<file path="src/rtl/analyzer_pkg.sv">
// Shared definitions for the analyzer capture controller: state codes and default sizes.
package analyzer_pkg;

   localparam int unsigned DEFAULT_DATA_W  = 32;
   localparam int unsigned DEFAULT_DEPTH_W = 13;

   typedef enum logic [2:0] {
      IDLE,
      PREFILL,
      WAIT_TRIG,
      POST,
      DRAIN,
      FLUSH
   } state_t;

endpackage

</file>
<file path="src/rtl/analyzer_rd_stage.sv">
// Two-entry skid buffer that absorbs the one-cycle FIFO read latency on the readout path.
module analyzer_rd_stage
   import analyzer_pkg::*;
#(
   parameter int unsigned DATA_W = DEFAULT_DATA_W
) (
   input  logic              clk,
   input  logic              rst,
   input  logic              clear,
   input  logic              issue,
   input  logic [DATA_W-1:0] rd_data,
   input  logic              pop,
   output logic              valid,
   output logic [DATA_W-1:0] data,
   output logic              can_issue
);

   logic [1:0]        held;
   logic              inflight;
   logic [DATA_W-1:0] head;
   logic [DATA_W-1:0] tail;

   // The word leaving this cycle frees a slot, which keeps a 1 word/cycle stream.
   always_comb begin
      valid     = (held != 2'd0);
      data      = head;
      can_issue = ((held + {1'b0, inflight}) < 2'd2) || pop;
   end

   always_ff @(posedge clk or posedge rst) begin
      if (rst) begin
         held     <= '0;
         inflight <= 1'b0;
         head     <= '0;
         tail     <= '0;
      end else if (clear) begin
         held     <= '0;
         inflight <= 1'b0;
         head     <= '0;
         tail     <= '0;
      end else begin
         inflight <= issue;
         case ({inflight, pop})
            2'b10: begin
               if (held == 2'd0) head <= rd_data;
               else              tail <= rd_data;
               held <= held + 2'd1;
            end
            2'b01: begin
               head <= tail;
               held <= held - 2'd1;
            end
            2'b11: begin
               if (held == 2'd1) begin
                  head <= rd_data;
               end else begin
                  head <= tail;
                  tail <= rd_data;
               end
            end
            default: ;
         endcase
      end
   end

endmodule

</file>
<file path="src/rtl/analyzer_capture_ctrl.sv">
// Triggered-capture sequencer for one analyzer sample FIFO: arm, pre-trigger ring fill,
// trigger, post-trigger fill, then drain to a valid/ready readout stream.
module analyzer_capture_ctrl
   import analyzer_pkg::*;
#(
   parameter int unsigned DATA_W  = DEFAULT_DATA_W,
   parameter int unsigned DEPTH_W = DEFAULT_DEPTH_W
) (
   input  logic               clk,
   input  logic               rst,
   input  logic               arm,
   input  logic               abort,
   input  logic               force_trig,
   input  logic [DEPTH_W-1:0] pre_len,
   input  logic [DEPTH_W:0]   post_len,
   input  logic [DATA_W-1:0]  trig_mask,
   input  logic [DATA_W-1:0]  trig_value,
   input  logic [DATA_W-1:0]  sample_in,
   input  logic               sample_en,
   output logic               fifo_wr_en,
   output logic [DATA_W-1:0]  fifo_wr_data,
   input  logic               fifo_wr_full,
   output logic               fifo_rd_en,
   input  logic [DATA_W-1:0]  fifo_rd_data,
   input  logic               fifo_rd_empty,
   output logic [DATA_W-1:0]  out_data,
   output logic               out_valid,
   input  logic               out_ready,
   output logic               out_last,
   output logic               busy,
   output logic               triggered,
   output logic [DEPTH_W-1:0] trig_index,
   output logic               overflow,
   output logic               done
);

   localparam int unsigned CW = DEPTH_W + 1;

   state_t             state, state_nx;
   logic [DEPTH_W-1:0] pre_q, pre_nx, occ, occ_nx, occ_inc, trig_index_nx;
   logic [CW-1:0]      post_eff_q, post_eff_nx, post_cnt, post_cnt_nx;
   logic [CW-1:0]      rd_left, rd_left_nx, out_left, out_left_nx;
   logic [CW-1:0]      room, post_clamp, post_eff_arm;
   logic [DATA_W-1:0]  mask_q, mask_nx, value_q, value_nx;
   logic               triggered_nx, overflow_nx, done_nx;
   logic               hit, want_wr, rd_issue, rd_discard, trig_now, enter_drain;
   logic               stage_valid, can_issue, pop;

   always_comb begin
      room         = {1'b1, {DEPTH_W{1'b0}}} - {1'b0, pre_len};
      post_clamp   = (post_len < room) ? post_len : room;
      post_eff_arm = (post_clamp == '0) ? CW'(1) : post_clamp;
      hit          = sample_en && ((sample_in & mask_q) == (value_q & mask_q));
      occ_inc      = occ + DEPTH_W'(1);
      out_valid    = stage_valid && (state == DRAIN);
      pop          = out_valid && out_ready;
      out_last     = out_valid && (out_left == CW'(1));
      busy         = (state != IDLE);
      fifo_wr_data = sample_in;
   end

   always_comb begin
      state_nx      = state;
      pre_nx        = pre_q;
      post_eff_nx   = post_eff_q;
      mask_nx       = mask_q;
      value_nx      = value_q;
      occ_nx        = occ;
      post_cnt_nx   = post_cnt;
      rd_left_nx    = rd_left;
      out_left_nx   = out_left;
      trig_index_nx = trig_index;
      triggered_nx  = triggered;
      overflow_nx   = overflow;
      done_nx       = 1'b0;
      want_wr       = 1'b0;
      rd_issue      = 1'b0;
      rd_discard    = 1'b0;
      trig_now      = 1'b0;
      enter_drain   = 1'b0;

      case (state)
         IDLE: begin
            if (arm) begin
               pre_nx        = pre_len;
               post_eff_nx   = post_eff_arm;
               mask_nx       = trig_mask;
               value_nx      = trig_value;
               occ_nx        = '0;
               post_cnt_nx   = '0;
               trig_index_nx = '0;
               triggered_nx  = 1'b0;
               overflow_nx   = 1'b0;
               state_nx      = (pre_len != '0) ? PREFILL : WAIT_TRIG;
            end
         end
         PREFILL: begin
            if (abort) begin
               state_nx = FLUSH;
            end else if (force_trig) begin
               trig_now = 1'b1;
            end else if (sample_en) begin
               want_wr = 1'b1;
               occ_nx  = occ_inc;
               if (occ_inc == pre_q) state_nx = WAIT_TRIG;
            end
         end
         WAIT_TRIG: begin
            if (abort) begin
               state_nx = FLUSH;
            end else if (hit || force_trig) begin
               trig_now = 1'b1;
            end else if (sample_en && (pre_q != '0)) begin
               // Ring behaviour: drop the oldest word as the newest one goes in.
               want_wr    = 1'b1;
               rd_discard = 1'b1;
            end
         end
         POST: begin
            if (abort) begin
               state_nx = FLUSH;
            end else if (post_cnt >= post_eff_q) begin
               enter_drain = 1'b1;
            end else if (sample_en) begin
               want_wr     = 1'b1;
               post_cnt_nx = post_cnt + CW'(1);
               if (post_cnt_nx == post_eff_q) enter_drain = 1'b1;
            end
         end
         DRAIN: begin
            if (abort) begin
               state_nx = FLUSH;
            end else begin
               rd_issue = !fifo_rd_empty && can_issue && (rd_left != '0);
               if (rd_issue) rd_left_nx = rd_left - CW'(1);
               if (pop) begin
                  out_left_nx = out_left - CW'(1);
                  if (out_left == CW'(1)) begin
                     state_nx = IDLE;
                     done_nx  = 1'b1;
                  end
               end
            end
         end
         FLUSH: begin
            if (fifo_rd_empty) state_nx = IDLE;
         end
         default: state_nx = IDLE;
      endcase

      if (trig_now) begin
         want_wr       = sample_en;
         trig_index_nx = occ;
         post_cnt_nx   = sample_en ? CW'(1) : '0;
         triggered_nx  = 1'b1;
         state_nx      = POST;
      end
      if (enter_drain) begin
         state_nx    = DRAIN;
         rd_left_nx  = {1'b0, trig_index} + post_eff_q;
         out_left_nx = {1'b0, trig_index} + post_eff_q;
      end
      if (want_wr && fifo_wr_full) overflow_nx = 1'b1;

      fifo_wr_en = want_wr && !fifo_wr_full;
      fifo_rd_en = rd_issue || rd_discard || ((state == FLUSH) && !fifo_rd_empty);
   end

   always_ff @(posedge clk or posedge rst) begin
      if (rst) begin
         state      <= IDLE;
         pre_q      <= '0;
         post_eff_q <= '0;
         mask_q     <= '0;
         value_q    <= '0;
         occ        <= '0;
         post_cnt   <= '0;
         rd_left    <= '0;
         out_left   <= '0;
         trig_index <= '0;
         triggered  <= 1'b0;
         overflow   <= 1'b0;
         done       <= 1'b0;
      end else begin
         state      <= state_nx;
         pre_q      <= pre_nx;
         post_eff_q <= post_eff_nx;
         mask_q     <= mask_nx;
         value_q    <= value_nx;
         occ        <= occ_nx;
         post_cnt   <= post_cnt_nx;
         rd_left    <= rd_left_nx;
         out_left   <= out_left_nx;
         trig_index <= trig_index_nx;
         triggered  <= triggered_nx;
         overflow   <= overflow_nx;
         done       <= done_nx;
      end
   end

   analyzer_rd_stage #(
      .DATA_W (DATA_W)
   ) u_rd_stage (
      .clk       (clk),
      .rst       (rst),
      .clear     (state == FLUSH),
      .issue     (rd_issue),
      .rd_data   (fifo_rd_data),
      .pop       (pop),
      .valid     (stage_valid),
      .data      (out_data),
      .can_issue (can_issue)
   );

endmodule
</file>
<file path="config.mk">
export PLATFORM = asap7
export DESIGN_NAME = analyzer_capture_ctrl
export DESIGN_NICKNAME = d
export VERILOG_FILES = /design/src/rtl/analyzer_pkg.sv /design/src/rtl/analyzer_rd_stage.sv /design/src/rtl/analyzer_capture_ctrl.sv
export SDC_FILE = /design/constraint.sdc
export NUM_CORES = 1
export LEC_CHECK = 0
export CAP_MARGIN = 20
export CORE_MARGIN = 1
export CORE_UTILIZATION = 45
export CORNER = BC
export DETAILED_ROUTE_END_ITERATION = 12
export DONT_BUFFER_PORTS = 1
export SLEW_MARGIN = 20
export SYNTH_ARGS = -nofsm -noshare
export SYNTH_HDL_FRONTEND = slang
export SYNTH_SLANG_ARGS = --single-unit
</file>
<file path="constraint.sdc">
# times in ps, capacitances in fF
create_clock -name clk -period 710 [get_ports clk]
set_clock_uncertainty 10 [all_clocks]
set_input_delay 35.5 -clock clk [delete_from_list [all_inputs] [get_ports clk]]
set_output_delay 35.5 -clock clk [all_outputs]
set_load 2 [all_outputs]
</file>
==> results of run 1 <==
[metal layers]
metal / GRT usage (%) / share of wire (%)
M2: 24.3 / 37
M4: 2.77 / 10
M5: 2.34 / 3.4
M6: 0 / 0
M7: 0 / 0
M3: 20.9 / 49
[cell families after synthesis]
group                    count (synthesis)
AO/OA/AOI/OAI                          435
AND/OR/NAND/NOR                        405
buffers and inverters                  272
flip-flops                             232
XOR/XNOR                               123
adder cells (fa/ha/maj)                 21
other                                    1
[placed cells by master, fill, tap and decap left out, types with 29 or more instances in the layout]
cell type and count:
BUFx2 516, DFFASRHQNx1 232, TIEHIx1 232, OA21x2 171, INVx1 144, NAND2x1 132
AO21x1 102, AND3x1 80, XNOR2x2 67, XOR2x2 55, OR3x1 54, OAI22x1 39
AND2x2 37, OAI21x1 29
[report_power, final]
part / switching, W / internal (W) / total (W)
Combinational: 0.000548 / 0.000793 / 0.00134
Sequential: 0.000228 / 0.000747 / 0.000975
Clock: 0.000185 / 0.000214 / 0.000399
[stage by stage]
step	setup slack, ps	hold slack, ps	total power, W
2_1_floorplan	224	26.2	0.00202
3_3_place_gp	292	26.8	0.00209
3_5_place_dp	291	26.9	0.00209
4_1_cts	261	-18.5	0.00269
5_1_grt	245	0.124	0.00280
6_report	261	0.803	0.00272
[worst max-delay path: cells and delay by family, from the launching register on]
kind,cells,cell delay [ps]
AOI/OAI and AO/OA,1,34
DFF,1,73
buffers and inverters,1,42
and+or+nand+nor,5,175
[repair_timing]
action / 4_1_cts / 5_1_grt
endpoints found under the hold margin: 217 / 107
setup buffers: 0 / 0
hold buffers: 358 / 155
[state kept, by name (all words and copies together), names as in the netlist, 2 cells and up]
register,flops
state,3
mask_q,32
value_q,32
u_rd_stage.data,32
post_eff_q,14
trig_index,13
occ,13
u_rd_stage.tail,32
out_left,14
u_rd_stage.held,2
post_cnt,14
pre_q,13
rd_left,14
[final cells by class]
class | instances | area [um2] | share of cell area, %
tie cells | 232 | 10.1 | 3.88
flip-flops and latches | 232 | 87.9 | 33.6
well taps | 160 | 4.67 | 1.78
repair buffers | 520 | 38.4 | 14.7
multi-input cells | 984 | 108 | 41.4
inverters | 145 | 6.37 | 2.43
clock buffers | 22 | 5.41 | 2.07
clock inverters | 4 | 0.408 | 0.156
[worst paths after layout]
kind	start	endpoint	slack, ps	depth (start not counted)
worst min register to register	u_rd_stage.data[31]$_DFFE_PP0P_	u_rd_stage.data[31]$_DFFE_PP0P_	29	1
worst max register to register	state[1]$_DFFE_PP0P_	u_rd_stage.tail[1]$_DFFE_PP0P_	266	7
max in group asynchronous	rst	out_left[3]$_DFFE_PP0P_	599	6
min in group asynchronous	rst	u_rd_stage.data[9]$_DFFE_PP0P_	4	5
worst max-delay path	state[2]$_DFFE_PP0P_	fifo_wr_en	261	7
worst min-delay path	post_len[9]	post_eff_q[9]$_DFFE_PP0P_	0.8	5
==> metrics.md, run 1 <==
| Metric | Value |
|---|---|
| Critical Path RT | 665 ps |
| Drt pass-1 iters | 4 |
| Worst Setup End Kind | output port |
| Adder-cell share of the synthesized area | 1.47% |
| Drt first-iter violations | 435 |
| XOR/XNOR share of the synthesized area | 9.30% |
| Ant diodes | 0 |
| Layout Utilization | 56.0% |
| Worst Tran Pin Value | 287 ps |
| Setup Viol. Count Final | 0 |
| Worst-path cell chain | INVx1 -> OR3x1 -> NOR2x1 -> AND2x2 -> AND3x1 -> AOI211x1 -> NOR2x1 |
| GPL Wtd Cong | 0.563 |
| Clock Latency Late Sink | 68 ps |
| Register area share after synthesis | 41.4% |
| Final period util | 63.2% |
| Main area contributors after synthesis | DFFASRHQNx1 41%, OA21x2 8.2%, NAND2x1 5.5% |
| Vias per cell | 7.18 |
| Worst Setup Path Type | reg2out |
| Die X | 23.7 um |
| Status | completed |
| Most frequent cells after synthesis | 232 x DFFASRHQNx1, 171 x OA21x2, 145 x INVx1 |
| Final instance area | 262 um2 |
| Total GRT Usage | 10.3% |
| Largest net degree at the start of global routing | 101 |
| Mean post-synth cell area | 0.143 um2 |
| Synth Flop Type | DFFASRHQNx1 |
| Yosys reg bits | 232 |
| Die H | 23.7 um |
| PortBufs | 0 |
| Slowest stage cell on the critical path | AND3x1 |
| Cts bufs inserted | 15 |
| Leak pwr | 139 nW |
| Placed Cells | 1759 |
| Area share of the leading cell type in the synthesized netlist | 41.4% |
| Distinct cells, synth | 42 |
| WL per Instance | 2.20 um |
| Dpl cell area | 218 um2 |
| CP peak stage delay | 80 ps |
| WL final | 5070 um |
| GRT overflow | 0 |
| Crit Path Max Fanout | 25 |
| Simple-gate share of the synthesized area | 17.3% |
| Yosys top cell by area | DFFASRHQNx1 |
| First-pass GRT wire length | 7550 um |
| Slew margin rel. | 10.2% |
| M3 WL post-DR | 2490 um |
| CP arrival | 403 ps |
| Die ar. | 563 um2 |
| Layout fillers | 2309 |
| Peak Freq | 2.23 GHz |
| Post-CTS resize count | 0 |
| RSZ-0062 raised after global routing | no |
| Largest family of logic cells by synthesized area | compound AO/OA/AOI/OAI gates |
| Count leader, synth | DFFASRHQNx1 |
| Layout net count | 2299 |
| Post-Synthesis Cells | 1489 |
| H-tree depth reported by CTS | 1 |
| Synth Warn # | 1 |
| Hold Fails Final Rpt | 0 |
| # clock sinks | 232 |
| Root Buffer | BUFx8 |
| DRC violations left | 0 |
| Worst min-delay path class | in2reg |
| Tmin final | 449 ps |
| PwrDens | 10400 nW/um2 |
| Final Non-Filler Cells | 2299 |
| Synthesis-to-layout area growth | 23.3% |
| Ys async rst share | 100% |
| TritonCTS clock tree | built |
| Worst vdd ir | 4.71 mV |
| Clock buffer depth | 3 |
| Number of max-cap violations | 0 |
| Synthesized area | 212 um2 |
| Fin Setup TNS | 0 ps |
| Initial Utilization | 45.4% |
| Slew Viols, Final | 0 |
| Clk slew on worst S/H paths | 16 ps |
| Detail Route Antenna Nets | 0 |
| Compound-gate portion of the synthesized area | 23.0% |
| Core ar. | 468 um2 |
| Most frequent CP cell | NOR2x1 |
| Nature of the critical path startpoint | flip-flop |
| Hpwl dp | 3330 um |
| Number of cell rows | 80 |
| Share of layout cells above drive strength 1 | 44.8% |
| Via count | 16.5k |
| M2 wire length | 1890 um |
| Vias in the first global route | 14.4k |
| M4 wire len | 513 um |
| # IOs | 249 |
Note: power is estimated with default switching activity, not from simulation.
==> run 2, diff against run 1 <==
- ABC_AREA: unset -> 1
- clock period: 710 -> 450 ps (I/O delays scaled with it)
==> run 2 against run 1 <==
- the flow now finishes with violations (negative hold slack)
- largest cell class unchanged
- combinational power up 56%
- clock-buffer cell count shrank 1
- global-route usage rose by 0.76 points
- cell count increased by 15%
- first-iteration DRC count down 16%
- sequential share of layout area decreased by 2.4 points
==> metrics.md, run 2 <==
| Metric | Value |
|---|---|
| Internal cell power | 0.00250 W |
| Net switching power | 0.00153 W |
| Mean post-synth cell area | 0.129 um2 |
| Setup WS post-layout | 33.9 ps |
| Post-place setup slack | 60.3 ps |
| Drt first-iter violations | 366 |
| PwrDens | 14300 nW/um2 |
| Ant diodes | 0 |
| Worst Setup End Kind | output port |
| Register area share after synthesis | 38.6% |
| Most frequent CP cell | INVx1 |
| Detail Route Antenna Nets | 0 |
| Main area contributors after synthesis | DFFASRHQNx1 39%, AO21x1 7.2%, INVx1 6.0% |
| Vias per cell | 7.02 |
| WP depth | 12 |
| Worst Tran Pin Value | 238 ps |
| Yosys reg bits | 232 |
| Core ar. | 503 um2 |
| Most frequent cells after synthesis | 314 x INVx1, 232 x DFFASRHQNx1, 187 x AO21x1 |
| Leak pwr | 148 nW |
| Clock buffer depth | 3 |
| Most common cell after layout, fill and taps aside | BUFx2 |
| Area share of the leading cell type in the synthesized netlist | 38.6% |
| CP peak stage delay | 55 ps |
| Layout fillers | 2584 |
| Distinct cells, synth | 44 |
| Synthesized area | 228 um2 |
| Status | complete, but fails checks |
| Die H | 24.5 um |
| WL per Instance | 2.19 um |
| Synth Flop Type | DFFASRHQNx1 |
| # IOs | 249 |
| Share of power burned in registers | 32.5% |
| Total power draw | 0.00403 W |
| Hold Fails Final Rpt | 6 |
| Fin Setup TNS | 0 ps |
| TritonCTS clock tree | built |
| Worst min-delay path class | in2reg |
| Total GRT Usage | 11.0% |
| Layout net count | 2644 |
| Clock Latency Late Sink | 65 ps |
| RSZ-0062 raised after global routing | no |
| Top Family by Delay on Critical Path | simple AND/OR/NAND/NOR gates |
| Largest net degree at the start of global routing | 100 |
| H-tree depth reported by CTS | 1 |
| Slew margin rel. | 25.6% |
| Slowest stage cell on the critical path | DFFASRHQNx1 |
| Clk network pwr share | 15.6% |
| Crit Path Max Fanout | 6 |
| Drt pass-1 iters | 4 |
| Final hold slack | -1.39 ps |
| Logic pwr share | 51.8% |
| Share of layout cells above drive strength 1 | 32.1% |
| Via count | 18.6k |
| Sequential Area | 87.9 um2 |
| Count leader, synth | INVx1 |
| Nature of the critical path startpoint | flip-flop |
| Initial Utilization | 45.3% |
| DRC violations left | 0 |
| GPL Wtd Cong | 0.584 |
| WL final | 5800 um |
| Buffers & Inverters on Critical Path | 5 |
| Slew Viols, Final | 0 |
| Die X | 24.5 um |
| Ys async rst share | 100% |
| # clock sinks | 232 |
| Tmin final | 416 ps |
| Commonest non-fill, non-tap cells in the layout | 557 x BUFx2, 312 x INVx1, 232 x DFFASRHQNx1, 232 x TIEHIx1, 187 x AO21x1 |
| Number of cell rows | 83 |
| PortBufs | 0 |
| Placed Cells | 2067 |
| Yosys top cell by area | DFFASRHQNx1 |
| Worst Hold Depth | 4 |
| Final period util | 92.5% |
| Setup bufs post-CTS | 0 |
| Peak Freq | 2.40 GHz |
| Critical Path RT | 418 ps |
| CP arrival | 384 ps |
| Worst vdd ir | 7.33 mV |
| Setup Viol. Count Final | 0 |
| Clk slew on worst S/H paths | 20 ps |
| GRT overflow | 0 |
| Synthesis-to-layout area growth | 23.7% |
| Worst-path cell chain | INVx1 -> AND3x1 -> INVx1 -> NOR2x1 -> AND2x2 -> INVx2 -> OA21x2 -> OR4x1 -> BUFx2 -> AOI21x1 -> INVx1 -> NAND3x1 |
| Hpwl dp | 3950 um |
| Worst reg-to-reg path cell count | 13 |
| Number of max-cap violations | 0 |
| Synth Warn # | 1 |
| Final instance area | 282 um2 |
| Cts bufs inserted | 15 |
| Final Non-Filler Cells | 2649 |
| Dpl cell area | 236 um2 |
| Area of the multi-input gates | 117 um2 |
| First-pass GRT wire length | 8540 um |
| Post-Synthesis Cells | 1761 |
| Worst Setup Path Type | reg2out |
| Vias in the first global route | 16.2k |
| Switching Share | 38.0% |
| Die ar. | 601 um2 |
| Root Buffer | BUFx8 |
| Failing checks | negative hold slack |
[run 2: changes by cell type after synthesis, sizes merged, moves of 25 or more]
cell,before,now
OR3,55,1
NOR2,26,159
OAI22,39,5
AND3,80,137
AO32,3,49
OAI21,29,97
INV,145,317
OA21,171,50
XNOR2,68,22
NAND3,2,27
AO21,103,187
[run 2: routing by layer]
| layer | share of wire, % | vias up | wire length (um) | global-route usage (%) |
|---|---|---|---|---|
| M5 | 3.2 | 4 | 185 | 1.83 |
| M4 | 12 | 218 | 711 | 3.66 |
| M7 | 0.14 | - | 8 | 0.0848 |
| M6 | 0 | 4 | 0 | 0 |
| M3 | 49 | 1280 | 2860 | 22.6 |
| M1 | - | 6909 | - | - |
| M2 | 35 | 10200 | 2030 | 25.7 |
[run 2: power by group through the flow]
stage / logic [W] / clock network [W] / registers, W
after CTS: 0.00202 / 0.000636 / 0.00131
after global routing: 0.00218 / 0.000658 / 0.00133
final: 0.00209 / 0.000630 / 0.00131
after floorplan: 0.00156 / 0 / 0.00130
after detailed placement: 0.00167 / 0 / 0.00133
after global placement: 0.00165 / 0 / 0.00132
[run 2: repair_timing]
| item | in CTS | in global routing |
|---|---|---|
| endpoints found under the setup margin | 0 | 0 |
| hold endpoints to repair | 301 | 129 |
| hold buffers | 419 | 138 |
[run 2: logic make-up (layout without fill, tap and decap cells)]
kind of cell,Yosys count,count (layout),share of synthesized area [%]
flip-flops,232,232,38.6
AO/OA/AOI/OAI,462,462,21.4
XOR/XNOR,83,83,5.84
adder cells (fa/ha/maj),10,10,0.735
other,1,232,0.0192
buffers and inverters,424,915,10.1
AND/OR/NAND/NOR,549,549,23.3
[run 2: worst reg2reg max path: stages, from the launching register on]
cell and delay [ps]:
DFFASRHQNx1 55, INVx1 24, AND3x1 20, INVx1 16, NOR2x1 26, AND2x2 28, INVx2 7, BUFx3 34
NOR2x2 15, BUFx6f 21, NAND2x1 89, OA21x2 19, BUFx2 13, AO32x1 17
[run 2: path summary, 6_finish.rpt]
path                                      startpoint                              to  slack, ps
worst max-delay path            state[2]$_DFFE_PP0P_                      fifo_rd_en         34
worst min-delay path                       sample_en         out_left[3]$_DFFE_PP0P_         -1
worst max register to register  state[2]$_DFFE_PP0P_  u_rd_stage.data[0]$_DFFE_PP0P_         41
worst min register to register   occ[10]$_DFFE_PP0P_             occ[10]$_DFFE_PP0P_         30
max in group asynchronous                        rst         out_left[8]$_DFFE_PP0P_        326
min in group asynchronous                        rst         value_q[23]$_DFFE_PP0P_         12
[run 2: area by class of cell]
cell class,count,share of cell area (%)
Clock buffer,21,1.93
Clock inverter,4,0.114
Inverter,317,4.96
Multi-Input combinational cell,1104,41.5
Sequential cell,232,31.2
Tap cell,166,1.72
Tie cell,232,3.60
Timing Repair Buffer,573,15.0
[run 2: through the flow]
step           hold slack (ps)  util (%)
2_1_floorplan             8.25         -
3_3_place_gp              9.70      46.8
3_5_place_dp              9.64      46.8
4_1_cts                  -35.6      54.0
5_1_grt                  -1.20      56.0
6_report                 -1.39      56.0
==> run 3, diff against run 2 <==
- CORE_UTILIZATION: 45 -> 52
- PLACE_DENSITY: unset -> 0.7
==> run 3 against run 2 <==
- largest cell class unchanged
- via count up 6.6%
- fmax down 1.0%
- the flow now finishes without violations
- wire length up 8.8%
- highest routed layer is now M5
- setup slack worse by 4.2 ps
==> metrics.md, run 3 (same netlist as run 2, synthesis figures left out) <==
| Metric | Value |
|---|---|
| Status | completed |
| Setup Viol. Count Final | 0 |
| Number of max-cap violations | 0 |
| Initial Utilization | 52.5% |
| Root Buffer | BUFx4 |
| Synthesis-to-layout area growth | 29.3% |
| Leak pwr | 156 nW |
| Switching Share | 37.6% |
| Placed Cells | 2056 |
| Net switching power | 0.00163 W |
| Clock buffer depth | 3 |
| Number of cell rows | 77 |
| # clock sinks | 232 |
| GPL Wtd Cong | 0.600 |
| Total GRT Usage | 12.4% |
| Hold Fails Final Rpt | 0 |
| Worst min-delay path class | in2reg |
| Share of layout cells above drive strength 1 | 36.5% |
| Commonest non-fill, non-tap cells in the layout | 713 x BUFx2, 312 x INVx1, 232 x DFFASRHQNx1, 232 x TIEHIx1, 187 x AO21x1 |
| Drt pass-1 iters | 4 |
| # IOs | 249 |
| Nature of the critical path startpoint | flip-flop |
| CP arrival | 388 ps |
| Core ar. | 434 um2 |
| Logic pwr share | 52.6% |
| Fin Setup TNS | 0 ps |
| Vias in the first global route | 16.8k |
| Slew Viols, Final | 0 |
| Setup bufs post-CTS | 0 |
| Drt first-iter violations | 476 |
| Worst Setup Path Type | reg2out |
| GRT overflow | 0 |
| Clock Latency Late Sink | 78 ps |
| Slew margin rel. | 32.0% |
| Worst vdd ir | 6.79 mV |
| Crit Path Max Fanout | 6 |
| First-pass GRT wire length | 8550 um |
| DRC violations left | 0 |
| Area of the multi-input gates | 117 um2 |
| Final period util | 93.4% |
| Die H | 22.9 um |
| Worst Tran Pin Value | 218 ps |
| Largest net degree at the start of global routing | 103 |
| H-tree depth reported by CTS | 1 |
| Critical Path RT | 418 ps |
| Clk network pwr share | 16.9% |
| PwrDens | 14700 nW/um2 |
| Die X | 22.9 um |
| Final Non-Filler Cells | 2812 |
| Hpwl dp | 3810 um |
| Via count | 19.8k |
| Worst Setup End Kind | output port |
| Detail Route Antenna Nets | 0 |
| Sequential Area | 87.9 um2 |
| Most common cell after layout, fill and taps aside | BUFx2 |
| Cts bufs inserted | 28 |
| Vias per cell | 7.05 |
| WL final | 6310 um |
| PortBufs | 0 |
| RSZ-0062 raised after global routing | no |
| Die ar. | 526 um2 |
| TritonCTS clock tree | built |
| Layout fillers | 1946 |
| Ant diodes | 0 |
| Internal cell power | 0.00270 W |
| Share of power burned in registers | 30.6% |
| Clk slew on worst S/H paths | 12 ps |
| WL per Instance | 2.24 um |
| Tmin final | 420 ps |
| Layout net count | 2806 |
| Peak Freq | 2.38 GHz |
==> run 3: cell count changes in the layout (fill, tap and decap cells not counted), moves of 2 or more <==
cell,before,now
BUFx12,2,4
BUFx16f,12,1
BUFx2,557,713
BUFx4,0,3
BUFx8,7,33
INVx5,2,0
==> run 3: worst max-delay path: stages, from the launching register on <==
cell,delay (ps)
DFFASRHQNx1,54
INVx1,26
AND3x1,27
INVx1,14
NOR2x1,24
AND2x2,23
INVx2,6
OA21x2,13
OR4x1,22
BUFx2,15
AOI21x1,21
INVx1,34
NAND3x1,29
==> run 3: worst paths after layout <==
check / start / to / slack [ps] / cells after the start
min in group asynchronous: rst / u_rd_stage.held[1]$_DFFE_PP0P_ / 11 / 7
max: state[2]$_DFFE_PP0P_ / fifo_rd_en / 30 / 12
max in group asynchronous: rst / value_q[9]$_DFFE_PP0P_ / 308 / 7
min reg2reg: occ[10]$_DFFE_PP0P_ / occ[10]$_DFFE_PP0P_ / 31 / 1
max reg2reg: post_cnt[0]$_DFFE_PP0P_ / state[0]$_DFFE_PP0P_ / 38 / 18
min: force_trig / trig_index[7]$_DFFE_PP0P_ / 4 / 4
==> run 3: layout make-up <==
cell class / count / area share, %
multi-input combinational: 1104 / 39.7
sequential: 232 / 29.8
clock inverter: 2 / 0.0495
tap: 154 / 1.52
tie: 232 / 3.44
clock buffer: 49 / 2.60
inverter: 317 / 4.74
timing repair buffer: 722 / 18.1
==> run 3: what timing repair did <==
| action | 4_1_cts | 5_1_grt |
|---|---|---|
| gates resized for setup | 0 | 0 |
| hold endpoints to repair | 319 | 400 |
| hold buffers | 422 | 282 |
| endpoints found under the setup margin | 0 | 0 |
==> run 3: power groups by stage <==
stage / Combinational [W] / Clock, W / Sequential, W
after floorplan: 0.00156 / 0 / 0.00130
after global placement: 0.00164 / 0 / 0.00132
after detailed placement: 0.00166 / 0 / 0.00133
after CTS: 0.00206 / 0.000725 / 0.00131
after global routing: 0.00235 / 0.000754 / 0.00134
final: 0.00228 / 0.000731 / 0.00132
==> run 3: per-layer routing <==
layer	global-route usage, %	vias to the layer above	part of all wire (%)	wire, um
M1	-	7245	-	-
M6	0	0	0	0
M3	26.6	1797	52	3280
M7	0	-	0	0
M5	2.31	0	3.3	206
M2	26.9	10600	30	1880
M4	4.40	227	15	940
==> run 3: per-stage QoR <==
stage	area [um2]	hold WS [ps]	utilization, %	worst slack (ps)	power (W)
2_1_floorplan	238	8.25	-	81.2	0.00285
3_3_place_gp	235	9.32	54.1	62.6	0.00297
3_5_place_dp	235	9.72	54.1	60.7	0.00299
4_1_cts	274	-50.1	63.0	32.3	0.00410
5_1_grt	295	0.0254	67.8	10.1	0.00444
6_report	295	3.69	67.8	29.7	0.00433
